## src/rtl/trail_iir_if.sv

```systemverilog
`default_nettype none
// ============================================================================
//  Module      : trail_iir_if
//  Description : Pixel stream bundle for the glow-trail IIR blender. The
//                master side supplies history/camera pixels, the slave side
//                returns the updated trail pixel.
//  Revision    : 1.0 - initial release
// ============================================================================
interface trail_iir_if;
  logic        valid_in;
  logic [23:0] history_in;
  logic [23:0] camera_in;
  logic [23:0] update_out;
  logic        valid_out;

  // Pixel source / result sink (frame-buffer read port and display side)
  modport master (
    output valid_in,
    output history_in,
    output camera_in,
    input  update_out,
    input  valid_out
  );

  // Blender core
  modport slave (
    input  valid_in,
    input  history_in,
    input  camera_in,
    output update_out,
    output valid_out
  );
endinterface : trail_iir_if
`default_nettype wire

```

## src/rtl/trail_iir_core.sv

```systemverilog
`default_nettype none
// ============================================================================
//  Module      : trail_iir_core
//  Description : Per-pixel RGB IIR blender. Each channel computes
//                u = min(255, (h*DECAY + c*GAIN) >> 8) in a three-stage
//                pipeline (products, sums, shift+saturate). One pixel per
//                clock, no backpressure, latency of two edges after sampling.
//  Revision    : 1.0 - initial release
// ============================================================================
module trail_iir_core #(
  parameter logic [8:0] DECAY = 9'd224,  // history weight, numerator over 256
  parameter logic [8:0] GAIN  = 9'd32    // camera weight, numerator over 256
) (
  input  logic       clk_in,
  input  logic       rst_in,             // asynchronous, active-low
  trail_iir_if.slave bus
);

  localparam int unsigned c_NCH = 3;

  // Valid bits travel alongside the data: [0] products, [1] sums, [2] output.
  logic [2:0]  r_vld;
  logic [23:0] w_update;

  // Valid shift register; the only control state, so it alone carries reset.
  always_ff @(posedge clk_in or negedge rst_in) begin
    if (!rst_in) begin
      r_vld <= 3'b000;
    end else begin
      r_vld <= {r_vld[1:0], bus.valid_in};
    end
  end

  generate
    for (genvar ch = 0; ch < c_NCH; ch++) begin : g_ch
      logic [7:0]  w_h;
      logic [7:0]  w_c;
      logic [16:0] w_prod_h;
      logic [16:0] w_prod_c;
      logic [16:0] r_prod_h;
      logic [16:0] r_prod_c;
      logic [17:0] r_sum;
      logic [9:0]  w_shift;
      logic [7:0]  w_sat;
      logic [7:0]  r_out;

      assign w_h = bus.history_in[ch*8 +: 8];
      assign w_c = bus.camera_in[ch*8 +: 8];

      // 8x9 products fit in 17 bits (255*256 = 65280)
      assign w_prod_h = 17'(w_h) * 17'(DECAY);
      assign w_prod_c = 17'(w_c) * 17'(GAIN);

      // Stage 1: capture products; idle cycles leave the registers untouched
      // so garbage on the inputs never enters the datapath.
      always_ff @(posedge clk_in) begin
        if (bus.valid_in) begin
          r_prod_h <= w_prod_h;
          r_prod_c <= w_prod_c;
        end
      end

      // Stage 2: 18-bit sum so the worst case (2*65280) cannot wrap
      always_ff @(posedge clk_in) begin
        if (r_vld[0]) begin
          r_sum <= {1'b0, r_prod_h} + {1'b0, r_prod_c};
        end
      end

      // Truncating divide by 256, then clamp anything above 255
      assign w_shift = r_sum[17:8];
      assign w_sat   = (|w_shift[9:8]) ? 8'hFF : w_shift[7:0];

      // Stage 3: output register; cleared by reset, holds while idle
      always_ff @(posedge clk_in or negedge rst_in) begin
        if (!rst_in) begin
          r_out <= 8'h00;
        end else if (r_vld[1]) begin
          r_out <= w_sat;
        end
      end

      assign w_update[ch*8 +: 8] = r_out;
    end : g_ch
  endgenerate

  assign bus.update_out = w_update;
  assign bus.valid_out  = r_vld[2];

endmodule : trail_iir_core
`default_nettype wire

```

## src/flat_wrapper.sv

```systemverilog
// flat-port wrapper written by rule: the top's interface ports become plain ports
module trail_iir_core_flat 
#(
  parameter logic [8:0] DECAY = 9'd224,                                       
  parameter logic [8:0] GAIN  = 9'd32                                        
)
  (clk_in, rst_in, bus_valid_in, bus_history_in, bus_camera_in, bus_update_out, bus_valid_out);
  trail_iir_if bus_i ();
  input  logic clk_in;
  input  logic rst_in;
  input wire logic [$bits(bus_i.valid_in)-1:0] bus_valid_in;
  input wire logic [$bits(bus_i.history_in)-1:0] bus_history_in;
  input wire logic [$bits(bus_i.camera_in)-1:0] bus_camera_in;
  output wire logic [$bits(bus_i.update_out)-1:0] bus_update_out;
  output wire logic [$bits(bus_i.valid_out)-1:0] bus_valid_out;
  assign bus_i.valid_in = bus_valid_in;
  assign bus_i.history_in = bus_history_in;
  assign bus_i.camera_in = bus_camera_in;
  assign bus_update_out = bus_i.update_out;
  assign bus_valid_out = bus_i.valid_out;
  trail_iir_core #(.DECAY(DECAY), .GAIN(GAIN)) u_core (.clk_in(clk_in), .rst_in(rst_in), .bus(bus_i));
endmodule
```

## config.mk

```make
export PLATFORM = asap7
export DESIGN_NAME = trail_iir_core_flat
export DESIGN_NICKNAME = d
export VERILOG_FILES = /design/src/rtl/trail_iir_if.sv /design/src/rtl/trail_iir_core.sv /design/src/flat_wrapper.sv
export SDC_FILE = /design/constraint.sdc
export NUM_CORES = 1
export LEC_CHECK = 0
export BUFFER_PORTS_ARGS = -buffer_cell BUFx2_ASAP7_75t_R
export CAP_MARGIN = 20
export CORE_MARGIN = 1.2
export CORE_UTILIZATION = 58
export CORNER = TC
export DETAILED_ROUTE_END_ITERATION = 6
export GPL_TIMING_DRIVEN = 0
export PLACE_DENSITY = 0.88
export SLEW_MARGIN = 20
export SYNTH_ARGS = -nofsm -noshare
export SYNTH_HDL_FRONTEND = slang
export SYNTH_SLANG_ARGS = --single-unit
```

## constraint.sdc

```tcl
# times in ps, capacitances in fF
create_clock -name clk_in -period 540 [get_ports clk_in]
set_clock_uncertainty 15 [all_clocks]
set_input_delay 108 -clock clk_in [delete_from_list [all_inputs] [get_ports clk_in]]
set_output_delay 108 -clock clk_in [all_outputs]
set_load 5 [all_outputs]
```

# Word-level counts from Yosys, hierarchy flattened

Cells that the tools add are included.

Add/subtract/negate cells: 3
Multiply operators: 3
Muxes and demuxes: 3
Reduce and logical (&&, ||, !) cells: 3

Operator list:

| cell                                                                | number |
|---|---|
| 16-bit by 13-bit adder with 17-bit output                           | 3 |
| 8-bit by 3-bit multiplier with 11-bit output, second input constant | 3 |
| 8-bit two-way mux                                                   | 3 |
| 2-bit OR reduction                                                  | 3 |

Flip-flop bits (word level): 138
Input bits: 51
Output and inout port bits: 25
Logic and storage cells: 25

# Logic depth before layout (Yosys ltp)

Gate-level depths: netlist of the first run.

Depth in word-level cells: 2
Depth in mapped cells: 11
Gate-level depth less buffers: 10

# Worst setup path before layout of the first run

OpenSTA, ideal clock, no wires.

Path type: input-to-reg
From: input port bus_history_in[21]
To: register u_core.g_ch[2].r_prod_h[14]
Library setup time: 20.0 ps
Arrival time: 399.6 ps
Required time: 505.0 ps
Path slack: 105.3 ps
Stages on the path: 8
Path buffers: 0
Path through: INVx1 FAx1 INVx1 MAJx2 MAJx2 OR2x2 AO32x1 OA31x2

Longest elaborated chain between the ends: 1

Ends and longest elaborated chain:

| what                                         | line                 | source |
|---|---|---|
| start, declared                              | flat_wrapper.sv:12   | `input wire logic [$bits(bus_i.history_in)-1:0] bus_history_in;` |
| 8-bit by 3-bit multiplier with 11-bit output | trail_iir_core.sv:51 | `assign w_prod_h = 17'(w_h) * 17'(DECAY);` |
| end signal, assigned                         | trail_iir_core.sv:58 | `r_prod_h <= w_prod_h;` |
| end, declared                                | trail_iir_core.sv:40 | `logic [16:0] r_prod_h;` |

Every way passes these cells.
A chain may end at the register's enable or synchronous reset.

# Worst setup path in the final report of the first run

Ends and elaborated chain as after synthesis.

==> impl_table.tex, run 1 <==
\begin{tabular}{lr}
\hline
Metric & Value \\
\hline
\multicolumn{2}{l}{\textbf{Status}} \\
Result of the run & complete, no violations \\
\multicolumn{2}{l}{\textbf{Yosys}} \\
Leading cell types by count after synthesis & DFFHQNx1\_ASAP7\_75t\_R (84), INVx1\_ASAP7\_75t\_R (81), AO21x1\_ASAP7\_75t\_R (59) \\
Register bit count reported by yosys & approximately 110 \\
Mean cell area of the mapped netlist & 0.135 sq um \\
Mapped cell area & $\sim$95 sq um \\
Leading cell types by total area after synthesis & DFFHQNx1\_ASAP7\_75t\_R (26\%), DFFASRHQNx1\_ASAP7\_75t\_R (11\%), XNOR2x2\_ASAP7\_75t\_R (6.6\%) \\
Synth warnings & 1 \\
Post-Syn Instances & 705 \\
Most used standard cell by instance count after synthesis & DFFHQNx1\_ASAP7\_75t\_R \\
Share of the yosys chip area belonging to registers & between 30\% and 40\% \\
Ys flop type & DFFHQNx1\_ASAP7\_75t\_R \\
Post-synth top area cell & DFFHQNx1\_ASAP7\_75t\_R \\
Top cell type's share of synthesized area & 25.7\% \\
Count of unique library cells instantiated by Yosys & 39 \\
Share of synthesized registers carrying an async set or reset & 24.3\% \\
\multicolumn{2}{l}{\textbf{Critical path}} \\
Worst path buffer plus inverter count & 3 \\
Critical Path End & u\_core.g\_ch[2].r\_prod\_h[14] \\
Number of cells on the worst reg-to-reg path & 6 \\
Type of the worst setup path & in2reg \\
Destination of the worst register-to-register timing path & u\_core.g\_ch[2].r\_sum[13] \\
Required @ worst endpoint & around 580 ps \\
CP Cell Sequence & BUFx2 > INVx1 > FAx1 > INVx1 > MAJx2 > MAJx2 > OR2x2 > AO32x1 > OA31x2 \\
Kind of start point of the critical path & input pin \\
Worst Path Arrival & 461 ps \\
Flop2flop setup slack & 203 ps \\
Number of gates on the worst path with buffers counted & 9 \\
Worst flop-to-flop path startpoint & u\_core.g\_ch[2].r\_prod\_c[8] \\
Worst-path maximum fanout & 6 \\
Critical path startpoint & bus\_history\_in[21] \\
Slowest cell delay on critical path & 132 ps \\
Worst-path cell with the longest stage delay & FAx1\_ASAP7\_75t\_R \\
Critical Path Sink Type & register \\
Worst path top cell family by delay & adder cells \\
\multicolumn{2}{l}{\textbf{Cells and area}} \\
Core utilization of the finished layout & 66.7\% \\
Final std cells w/o fill & 909 \\
Synthesis-to-finish area growth & 11.0\% \\
Finished Cell Area & 106 sq um \\
Ratio of cells with drive above 1 in the final layout & approximately two fifths \\
Post-layout nets & 879 \\
Filler cells & 789 \\
Diodes inserted & 0 \\
Register area & between 30 and 40 sq um \\
Area of the multi-input gates & $\sim$55 sq um \\
\multicolumn{2}{l}{\textbf{Timing}} \\
Share of the clock period used by the worst path after layout & 78.2\% \\
Final worst-path setup slack & roughly 120 ps \\
Slew of the pin with the lowest slew margin & about 160 ps \\
Setup repair after global routing missed its margin & false \\
Count of endpoints failing setup in the final report & 0 \\
Sum Neg Setup Slack & 0 ps \\
Time the worst path needs with I/O delays and setup & 422 ps \\
Final count of pins violating max slew & 0 \\
Hold WS & approximately 33 ps \\
Worst rel slew slack & 50.4\% \\
Number of failing hold endpoints at the final stage & 0 \\
Achievable frequency & approximately 2.4 GHz \\
\multicolumn{2}{l}{\textbf{Clock network}} \\
Clock buffers created by TritonCTS & 9 \\
Reg clk slew, reported paths & 30 ps \\
Count of hold-fix buffers inserted at cts & 0 \\
CTS tree & built \\
TritonCTS Sinks & 111 \\
Clock insertion delay at the later pin of the skew report & 67 ps \\
CTS resizes & 0 \\
Clock Root Buffer & BUFx4\_ASAP7\_75t\_R \\
Post-CTS setup repair buffer count & 0 \\
CTS H-tree depth & 3 \\
Max clock buf depth & 2 \\
\multicolumn{2}{l}{\textbf{Min path}} \\
Kind of path behind the tightest hold check & in2reg \\
\multicolumn{2}{l}{\textbf{Global route}} \\
Remaining global-route overflow & 0 \\
Largest net degree at the start of global routing & 28 \\
GR Util All Layers & 8.64\% \\
Wire length of the first global-routing pass & between 2000 and 3000 um \\
Vias in the first global route & 5908 \\
\multicolumn{2}{l}{\textbf{Die}} \\
Number of placed I/O pins & between 70 and 80 \\
Number of standard-cell rows in the floorplan & 46 \\
Vertical extent of the die & approximately 15 um \\
Floorplan core area & 158 sq um \\
Starting utilization of the core area & between 60\% and 70\% \\
Floorplan die width & 15.2 um \\
Die outline area & between 200 and 250 sq um \\
\multicolumn{2}{l}{\textbf{Power}} \\
IR Drop Worst-Case VDD & 2.52 mV \\
Leak Pwr & approximately 75 nW \\
Total Power Consumption & 906 uW \\
PwrDens & 8570 mW/mm\^{}2 \\
\multicolumn{2}{l}{\textbf{Placement}} \\
Placement Setup Slack & 46.5 ps \\
Area after detailed placement & 104 sq um \\
Number of buffers inserted by port buffering & 70 \\
Post-detail-place hpwl & 1330 um \\
Routability cong. & 0.548 \\
Cell count after placement & 893 \\
\multicolumn{2}{l}{\textbf{Run}} \\
Max-cap viol count & 0 \\
\multicolumn{2}{l}{\textbf{Drt}} \\
\# DRC & 0 \\
Total number of vias & 6224 \\
Total detailed-routing wirelength & 1600 um \\
Average wire per standard cell & roughly 1.8 um \\
Number of nets with antenna violations after detailed routing & 0 \\
Detailed Routing Iterations Pass 1 & 4 \\
Per-cell via count in the routed design & approximately 6.8 \\
Iter 0 DRT Violations & 121 \\
\hline
\end{tabular}
## routing by layer
| layer | vias up | track usage, % | wire (um) |
|---|---|---|---|
| M1 | 2515 | - | - |
| M2 | 3361 | 19.4 | 615 |
| M3 | 303 | 17.6 | 779 |
| M4 | 45 | 1.92 | 142 |
| M5 | 0 | 3.14 | 61 |
| M6 | 0 | 0 | 0 |
| M7 | - | 0 | 0 |
## worst min path at each step
stage / startpoint / end / cells after the start
after floorplan: u_core.g_ch[1].r_sum[8] / u_core.g_ch[1].r_sum[8] / 1
after global placement: u_core.g_ch[1].r_sum[8] / u_core.g_ch[1].r_sum[8] / 1
after detailed placement: u_core.g_ch[1].r_sum[8] / u_core.g_ch[1].r_sum[8] / 1
after CTS: bus_valid_in / u_core.r_vld[0] / 1
after global routing: bus_valid_in / u_core.r_vld[0] / 1
final: bus_valid_in / u_core.r_vld[0] / 1
## area by class of cell
class,instances,share of cell area (%)
Clock buffer,13,1.26
Inverter,81,3.35
Tie cell,27,1.12
Buffer,30,2.07
Clock inverter,3,0.207
Tap cell,92,2.54
Timing Repair Buffer,70,4.83
Sequential cell,111,32.9
Multi-Input combinational cell,482,51.8
## state kept, by name (all words and copies together) (netlist names)
| name | count |
|---|---|
| u_core.g_ch.r_prod_h | 33 |
| u_core.g_ch.r_sum | 27 |
| u_core.g_ch.r_out | 24 |
| u_core.g_ch.r_prod_c | 24 |
| u_core.r_vld | 3 |
## cells in the final DEF (no fill, tap or decap), types with 12 or more instances in the layout
master	instances
BUFx2_ASAP7_75t_R	101
OR2x2_ASAP7_75t_R	17
DFFASRHQNx1_ASAP7_75t_R	27
AND3x1_ASAP7_75t_R	35
DFFHQNx1_ASAP7_75t_R	84
XOR2x2_ASAP7_75t_R	21
OA211x2_ASAP7_75t_R	12
FAx1_ASAP7_75t_R	16
TIEHIx1_ASAP7_75t_R	27
OR3x1_ASAP7_75t_R	15
OA21x2_ASAP7_75t_R	38
AND2x2_ASAP7_75t_R	28
MAJx2_ASAP7_75t_R	24
AO21x1_ASAP7_75t_R	59
NAND2x1_ASAP7_75t_R	48
XNOR2x2_ASAP7_75t_R	39
NOR2x1_ASAP7_75t_R	36
AOI21x1_ASAP7_75t_R	30
INVx1_ASAP7_75t_R	81
## cells by family (layout without fill, tap and decap cells)
group	count (synthesis)	count (layout)	share of synthesized area, %
xor gates and xnor gates	62	62	10.5
and+or+nand+nor	197	197	18.6
DFF	111	111	36.5
AOI/OAI and AO/OA	183	183	21.7
adders and majority gates	40	40	6.74
other	1	27	0.0460
buffers and inverters	111	197	6.02
## power breakdown
group	internal, mW	switching (mW)	leakage, nW
Clock	0.0443	0.0749	1.76
Combinational	0.213	0.174	49.1
Sequential	0.338	0.0619	24.3
No activity file was read; power rests on OpenSTA's default activity.
==> run 2, diff against run 1 <==
- ABC_AREA: default -> 1
- clock period: 540 -> 395 ps (I/O delays scaled with it)
==> impl_table.tex, run 2 <==
\begin{tabular}{lr}
\hline
Metric & Value \\
\hline
\multicolumn{2}{l}{\textbf{Status}} \\
Result of the run & complete, no violations \\
\multicolumn{2}{l}{\textbf{Critical path}} \\
Type of the worst setup path & in2reg \\
Slowest cell delay on critical path & 87 ps (-45 ps) \\
Flop2flop setup slack & 122 ps (-81 ps) \\
CP Cell Sequence & BUFx2 > INVx1 > FAx1 > XOR2x2 > INVx1 > NOR2x1 > AO21x1 > AOI21x1 > XNOR2x1 > AOI21x1 \\
Number of cells on the worst reg-to-reg path & 9 (+3) \\
Worst path top cell family by delay & adder cells \\
Worst-path maximum fanout & 3 (-3) \\
Destination of the worst register-to-register timing path & u\_core.g\_ch[2].r\_sum[16] \\
Critical path startpoint & bus\_history\_in[5] \\
Worst-path cell with the longest stage delay & FAx1\_ASAP7\_75t\_R \\
Required @ worst endpoint & 433 ps (-146 ps) \\
Worst Path Arrival & 370 ps (-91 ps) \\
Critical Path Sink Type & register \\
Kind of start point of the critical path & input pin \\
Worst path buffer plus inverter count & 3 (unchanged) \\
Worst flop-to-flop path startpoint & u\_core.g\_ch[2].r\_prod\_h[9] \\
\multicolumn{2}{l}{\textbf{Power}} \\
Leak Pwr & 73.7 nW (-1.9\%) \\
Fraction of power consumed by sequential logic & 42.1\% (-2.0 points) \\
PwrDens & 10800 mW/mm\^{}2 (+25\%) \\
Switching Fraction & 37.2\% (+2.9 points) \\
Portion of total power attributed to combinational logic & 41.1\% (-1.6 points) \\
IR Drop Worst-Case VDD & 2.99 mV (+19\%) \\
P\_int & 719 uW (+21\%) \\
Total Power Consumption & 1.15 mW (+26\%) \\
Net switching power & 427 uW (+37\%) \\
Clock power frac & 16.8\% (+3.6 points) \\
\multicolumn{2}{l}{\textbf{Yosys}} \\
Share of synthesized registers carrying an async set or reset & 24.3\% (unchanged) \\
Main combinational cell family by area after synthesis & compound AO/OA/AOI/OAI gates \\
Leading cell types by count after synthesis & INVx1\_ASAP7\_75t\_R (101), AO21x1\_ASAP7\_75t\_R (95), NOR2x1\_ASAP7\_75t\_R (93) \\
Adder-cell area share of the yosys netlist & 4.28\% (-2.5 points) \\
Post-Syn Instances & 734 (+4.1\%) \\
Mapped cell area & 94.8 sq um (-0.40\%) \\
Xor-xnor portion of the synthesized cell area & 7.43\% (-3.0 points) \\
Post-synth top area cell & DFFHQNx1\_ASAP7\_75t\_R \\
Leading cell types by total area after synthesis & DFFHQNx1\_ASAP7\_75t\_R (26\%), DFFASRHQNx1\_ASAP7\_75t\_R (11\%), AO21x1\_ASAP7\_75t\_R (8.8\%) \\
Most used standard cell by instance count after synthesis & INVx1\_ASAP7\_75t\_R \\
Top cell type's share of synthesized area & 25.8\% (+0.10 points) \\
Count of unique library cells instantiated by Yosys & 34 (-13\%) \\
Compound-cell area share of the yosys netlist & 24.7\% (+3.0 points) \\
Synth warnings & 1 (unchanged) \\
Register bit count reported by yosys & 111 (unchanged) \\
Simple-gate portion of the synthesized area & 20.0\% (+1.4 points) \\
Share of the yosys chip area belonging to registers & 36.6\% (+0.15 points) \\
Mean cell area of the mapped netlist & 0.129 sq um (-4.3\%) \\
Ys flop type & DFFHQNx1\_ASAP7\_75t\_R \\
\multicolumn{2}{l}{\textbf{Placement}} \\
Number of buffers inserted by port buffering & 75 (+7.1\%) \\
Routability cong. & 0.547 (-0.11\%) \\
Post-detail-place hpwl & 1260 um (-5.1\%) \\
Placement Setup Slack & -12.4 ps (-58.9 ps) \\
\multicolumn{2}{l}{\textbf{Timing}} \\
Setup repair after global routing missed its margin & false \\
Worst rel slew slack & 63.6\% (+13 points) \\
Time the worst path needs with I/O delays and setup & 332 ps \\
Final count of pins violating max slew & 0 (unchanged) \\
Share of the clock period used by the worst path after layout & 84.0\% \\
Final worst-path setup slack & 63.0 ps (-54.8 ps) \\
Count of endpoints failing setup in the final report & 0 (unchanged) \\
Slew of the pin with the lowest slew margin & 116 ps (-42.3 ps) \\
Sum Neg Setup Slack & 0 ps (unchanged) \\
Number of failing hold endpoints at the final stage & 0 (unchanged) \\
Achievable frequency & 3.01 GHz \\
\multicolumn{2}{l}{\textbf{Clock network}} \\
Reg clk slew, reported paths & 34 ps (+4 ps) \\
CTS tree & built \\
Clock Root Buffer & BUFx4\_ASAP7\_75t\_R \\
CTS H-tree depth & 3 (unchanged) \\
Max clock buf depth & 2 (unchanged) \\
TritonCTS Sinks & 111 (unchanged) \\
Clock buffers created by TritonCTS & 9 (unchanged) \\
Post-CTS setup repair buffer count & 0 (unchanged) \\
Clock insertion delay at the later pin of the skew report & 70 ps (+3 ps) \\
CTS resizes & 0 (unchanged) \\
\multicolumn{2}{l}{\textbf{Die}} \\
Die outline area & 231 sq um (-0.34\%) \\
Starting utilization of the core area & 60.1\% (about the same) \\
Floorplan die width & 15.2 um (-0.17\%) \\
Number of standard-cell rows in the floorplan & 46 (unchanged) \\
Floorplan core area & 158 sq um (-0.42\%) \\
Number of placed I/O pins & 76 (unchanged) \\
Vertical extent of the die & 15.2 um (-0.17\%) \\
\multicolumn{2}{l}{\textbf{Global route}} \\
Wire length of the first global-routing pass & 2480 um (-6.8\%) \\
Vias in the first global route & 5712 (-3.3\%) \\
GR Util All Layers & 8.14\% (-0.50 points) \\
Largest net degree at the start of global routing & 28 (unchanged) \\
Remaining global-route overflow & 0 (unchanged) \\
\multicolumn{2}{l}{\textbf{Drt}} \\
Total number of vias & 5959 (-4.3\%) \\
Per-cell via count in the routed design & 6.31 (-7.8\%) \\
Detailed Routing Iterations Pass 1 & 3 (-1) \\
\# DRC & 0 (unchanged) \\
Iter 0 DRT Violations & 96 (-21\%) \\
Total detailed-routing wirelength & 1470 um (-7.8\%) \\
M4 wire length & 108 um (-24\%) \\
Total length of routed M3 wires & 709 um (-9.0\%) \\
Total routed wire length on the M2 layer & 602 um (-2.1\%) \\
Number of nets with antenna violations after detailed routing & 0 (unchanged) \\
Average wire per standard cell & 1.56 um (-11\%) \\
\multicolumn{2}{l}{\textbf{Cells and area}} \\
Area of the multi-input gates & 53.4 sq um (-2.3\%) \\
Leading registers by flop count & u\_core.g\_ch.r\_prod\_h (33), u\_core.g\_ch.r\_sum (27) \\
Synthesis-to-finish area growth & 12.4\% \\
Post-layout nets & 914 (+4.0\%) \\
Register area & 34.7 sq um (unchanged) \\
Diodes inserted & 0 (unchanged) \\
Commonest cells after routing, fill and taps aside & INVx1\_ASAP7\_75t\_R (101), BUFx2\_ASAP7\_75t\_R (100), AO21x1\_ASAP7\_75t\_R (95) \\
Filler cells & 840 (+6.5\%) \\
Max FFs per register & 33 (unchanged) \\
Ratio of cells with drive above 1 in the final layout & 27.1\% (-11 points) \\
Commonest non-fill, non-tap cell in the layout & INVx1\_ASAP7\_75t\_R \\
Register with the most flip-flops & u\_core.g\_ch.r\_prod\_h \\
\multicolumn{2}{l}{\textbf{Run}} \\
Max-cap viol count & 0 (unchanged) \\
\multicolumn{2}{l}{\textbf{Min path}} \\
Kind of path behind the tightest hold check & in2async \\
\hline
\end{tabular}
run 2: cell count changes after synthesis, moves of 13 or more:
cell                 change
INVx1_ASAP7_75t_R       +20
MAJx2_ASAP7_75t_R       -18
NOR2x1_ASAP7_75t_R      +57
OR3x1_ASAP7_75t_R       -13
AOI21x1_ASAP7_75t_R     +16
OA21x2_ASAP7_75t_R      -19
AND3x1_ASAP7_75t_R      -32
AO21x1_ASAP7_75t_R      +36
XNOR2x2_ASAP7_75t_R     -24
OAI21x1_ASAP7_75t_R     +33
run 2: power groups by stage:
stage	registers, mW	logic, mW	clock network (mW)
after floorplan	0.489	0.409	0
after global placement	0.494	0.467	0
after detailed placement	0.496	0.473	0
after CTS	0.483	0.474	0.195
after global routing	0.487	0.495	0.204
final	0.483	0.471	0.192
run 2: metrics by stage:
stage / utilization, % / area [sq um] / instances / hold slack, ps
after global routing: 67.6 / 107 / 944 / 4.20
after detailed placement: 66.0 / 104 / 927 / 39.5
after CTS: 67.6 / 107 / 944 / 6.50
after floorplan: - / 95.9 / 760 / 37.3
after global placement: 66.0 / 104 / 927 / 38.8
final: 67.6 / 107 / 944 / 7.47
run 2: worst max path at each step:
stage | end | cells past startpoint
global placement | u_core.g_ch[0].r_prod_h[13] | 10
global route | u_core.g_ch[0].r_prod_h[13] | 10
finish | u_core.g_ch[0].r_prod_h[13] | 10
CTS | u_core.g_ch[0].r_prod_h[13] | 10
detailed placement | u_core.g_ch[0].r_prod_h[13] | 10
floorplan | u_core.g_ch[0].r_prod_h[13] | 9
run 2: cells by family after synthesis:
group,Yosys count
xor+xnor,43
other cells,1
compound gates,222
simple gates,204
buf+inv,131
flops,111
fa+ha+maj,22
run 2: cell type report:
cell class,instances,area share [%]
buffer,25,1.78
sequential,111,32.6
tie,27,1.11
timing repair buffer,76,5.20
clock inverter,6,0.958
tap,92,2.52
clock buffer,10,1.27
inverter,106,4.42
multi-input combinational,491,50.1
run 2: repair_timing:
item,4_1_cts,5_1_grt
hold buffers,1,0
hold endpoints to repair,1,0
setup endpoints to repair,0,0
run 2: metal layers:
layer	vias up	part of all wire (%)	track usage, %
M7	-	0	0
M1	2481	-	-
M5	0	3.6	2.87
M6	0	0	0
M4	44	7.3	2.13
M2	3187	41	18.4
M3	247	48	16.2
==> run 3, diff against run 2 <==
- clock period: 395 -> 350 ps (I/O delays scaled with it)
==> impl_table.tex, run 3 (synthesis gave the netlist of run 2 again) <==
\begin{tabular}{lr}
\hline
Metric & Value \\
\hline
\multicolumn{2}{l}{\textbf{Cells and area}} \\
Register area & 34.7 sq um (unchanged) \\
Final std cells w/o fill & 956 (+1.3\%) \\
Register with the most flip-flops & u\_core.g\_ch.r\_prod\_h \\
Ratio of cells with drive above 1 in the final layout & 28.1\% (+1.0 points) \\
Diodes inserted & 0 (unchanged) \\
Post-layout nets & 926 (+1.3\%) \\
Area of the multi-input gates & 53.4 sq um (unchanged) \\
Core utilization of the finished layout & 67.7\% (about the same) \\
Synthesis-to-finish area growth & 12.5\% (about the same) \\
Commonest cells after routing, fill and taps aside & BUFx2\_ASAP7\_75t\_R (112), INVx1\_ASAP7\_75t\_R (101), AO21x1\_ASAP7\_75t\_R (95) \\
Finished Cell Area & 107 sq um (about the same) \\
Leading registers by flop count & u\_core.g\_ch.r\_prod\_h (33), u\_core.g\_ch.r\_sum (27) \\
Filler cells & 812 (-3.3\%) \\
Commonest non-fill, non-tap cell in the layout & BUFx2\_ASAP7\_75t\_R \\
Max FFs per register & 33 (unchanged) \\
\multicolumn{2}{l}{\textbf{Critical path}} \\
Worst Path Arrival & 361 ps (-9 ps) \\
Type of the worst setup path & in2reg \\
Critical Path Sink Type & register \\
Required @ worst endpoint & 387 ps (-46 ps) \\
Worst-path maximum fanout & 3 (unchanged) \\
Critical path startpoint & bus\_history\_in[5] \\
Kind of start point of the critical path & input pin \\
Worst flop-to-flop path startpoint & u\_core.g\_ch[0].r\_prod\_c[6] \\
\multicolumn{2}{l}{\textbf{Min path}} \\
Kind of path behind the tightest hold check & in2reg \\
Hold Crit Start & bus\_camera\_in[20] \\
\multicolumn{2}{l}{\textbf{Clock network}} \\
Clock insertion delay at the later pin of the skew report & 69 ps (about the same) \\
CTS tree & built \\
Post-CTS setup repair buffer count & 0 (unchanged) \\
CTS resizes & 0 (unchanged) \\
Reg clk slew, reported paths & 30 ps (-4 ps) \\
Max clock buf depth & 2 (unchanged) \\
TritonCTS Sinks & 111 (unchanged) \\
Clock Root Buffer & BUFx4\_ASAP7\_75t\_R \\
Count of hold-fix buffers inserted at cts & 1 (unchanged) \\
Clock buffers created by TritonCTS & 9 (unchanged) \\
CTS H-tree depth & 3 (unchanged) \\
\multicolumn{2}{l}{\textbf{Die}} \\
Floorplan core area & 158 sq um (unchanged) \\
Number of standard-cell rows in the floorplan & 46 (unchanged) \\
Floorplan die width & 15.2 um (unchanged) \\
Die outline area & 231 sq um (unchanged) \\
Vertical extent of the die & 15.2 um (unchanged) \\
Starting utilization of the core area & 60.1\% (unchanged) \\
Number of placed I/O pins & 76 (unchanged) \\
\multicolumn{2}{l}{\textbf{Drt}} \\
Iter 0 DRT Violations & 103 (+7.3\%) \\
Detailed Routing Iterations Pass 1 & 4 (+1) \\
Total number of vias & 5972 (+0.22\%) \\
M4 wire length & 111 um (+2.8\%) \\
\# DRC & 0 (unchanged) \\
Total detailed-routing wirelength & 1470 um (-0.14\%) \\
Per-cell via count in the routed design & 6.25 (-1.0\%) \\
Average wire per standard cell & 1.54 um (-1.4\%) \\
Total routed wire length on the M2 layer & 595 um (-1.2\%) \\
Top metal layer carrying routed signals & M5 \\
Total length of routed M3 wires & 709 um (unchanged) \\
Number of nets with antenna violations after detailed routing & 0 (unchanged) \\
\multicolumn{2}{l}{\textbf{Placement}} \\
Routability cong. & 0.545 (-0.42\%) \\
Area after detailed placement & 104 sq um (unchanged) \\
Number of buffers inserted by port buffering & 75 (unchanged) \\
Post-detail-place hpwl & 1260 um (-0.25\%) \\
Cell count after placement & 927 (unchanged) \\
\multicolumn{2}{l}{\textbf{Timing}} \\
Achievable frequency & between 3 and 4 GHz \\
Setup repair after global routing missed its margin & false \\
Number of failing hold endpoints at the final stage & 0 (unchanged) \\
Worst rel slew slack & 64.1\% (+0.49 points) \\
Sum Neg Setup Slack & 0 ps (unchanged) \\
Slew of the pin with the lowest slew margin & 115 ps (-1.58 ps) \\
Final count of pins violating max slew & 0 (unchanged) \\
Time the worst path needs with I/O delays and setup & 324 ps \\
Share of the clock period used by the worst path after layout & 92.6\% \\
Count of endpoints failing setup in the final report & 0 (unchanged) \\
\multicolumn{2}{l}{\textbf{Global route}} \\
Vias in the first global route & 5656 (-0.98\%) \\
Largest net degree at the start of global routing & 28 (unchanged) \\
GR Util All Layers & 8.14\% (about the same) \\
Wire length of the first global-routing pass & 2480 um (-0.28\%) \\
Remaining global-route overflow & 0 (unchanged) \\
\multicolumn{2}{l}{\textbf{Run}} \\
Max-cap viol count & 0 (unchanged) \\
\multicolumn{2}{l}{\textbf{Power}} \\
IR Drop Worst-Case VDD & 3.48 mV (+17\%) \\
Leak Pwr & 73.9 nW (+0.27\%) \\
PwrDens & 11900 mW/mm\^{}2 (+10\%) \\
\multicolumn{2}{l}{\textbf{Status}} \\
Result of the run & complete, no violations \\
\hline
\end{tabular}
run 3: cell count changes in the layout (fill, tap and decap cells not counted), sizes merged:
cell     previous run  this run
CKINVDC             2         0
BUF               111       124
INV               110       111
run 3: worst paths after layout:
path                       slack [ps]  depth (start not counted)                           to
setup reg to reg                   79                          8     u_core.g_ch[0].r_sum[16]
hold / removal                      4                          2   u_core.g_ch[2].r_prod_c[9]
max in group asynchronous         274                          2      u_core.g_ch[2].r_out[0]
setup / recovery                   26                         10  u_core.g_ch[0].r_prod_h[13]
min in group asynchronous          15                          2      u_core.g_ch[0].r_out[6]
hold reg to reg                    39                          1      u_core.g_ch[1].r_sum[9]
run 3: worst max-delay path, stage by stage:
cell                 delay, ps
BUFx2_ASAP7_75t_R           21
INVx1_ASAP7_75t_R           24
FAx1_ASAP7_75t_R            88
XOR2x2_ASAP7_75t_R          49
INVx1_ASAP7_75t_R           18
NOR2x1_ASAP7_75t_R          13
AO21x1_ASAP7_75t_R          19
AOI21x1_ASAP7_75t_R         16
XNOR2x1_ASAP7_75t_R         26
AOI21x1_ASAP7_75t_R         14
run 3: per-stage QoR:
stage          setup slack (ps)  total power [mW]  hold WS (ps)
4_1_cts                    28.9              1.27         0.391
5_1_grt                    15.3              1.31        0.0995
2_1_floorplan             0.753              1.01          33.8
3_3_place_gp              -43.7              1.08          38.7
3_5_place_dp              -46.5              1.09          39.7
6_report                   26.0              1.27          4.16
run 3: where the power goes:
group	internal, mW	leakage [nW]	switching (mW)
Combinational	0.243	47.9	0.289
Sequential	0.484	24.1	0.0612
Clock	0.0697	1.90	0.119
run 3: per-layer routing:
| metal | global-route usage (%) | vias up |
|---|---|---|
| M1 | - | 2506 |
| M2 | 18.5 | 3212 |
| M3 | 16.0 | 208 |
| M4 | 2.32 | 46 |
| M5 | 2.95 | 0 |
| M6 | 0 | 0 |
| M7 | 0 | - |
run 3: area by class of cell:
cell class / instances / share of cell area, %
Buffer: 25 / 1.78
Clock buffer: 11 / 1.16
Clock inverter: 5 / 0.342
Inverter: 106 / 4.42
Multi-Input combinational cell: 491 / 50.1
Sequential cell: 111 / 32.6
Tap cell: 92 / 2.52
Tie cell: 27 / 1.11
Timing Repair Buffer: 88 / 6.02
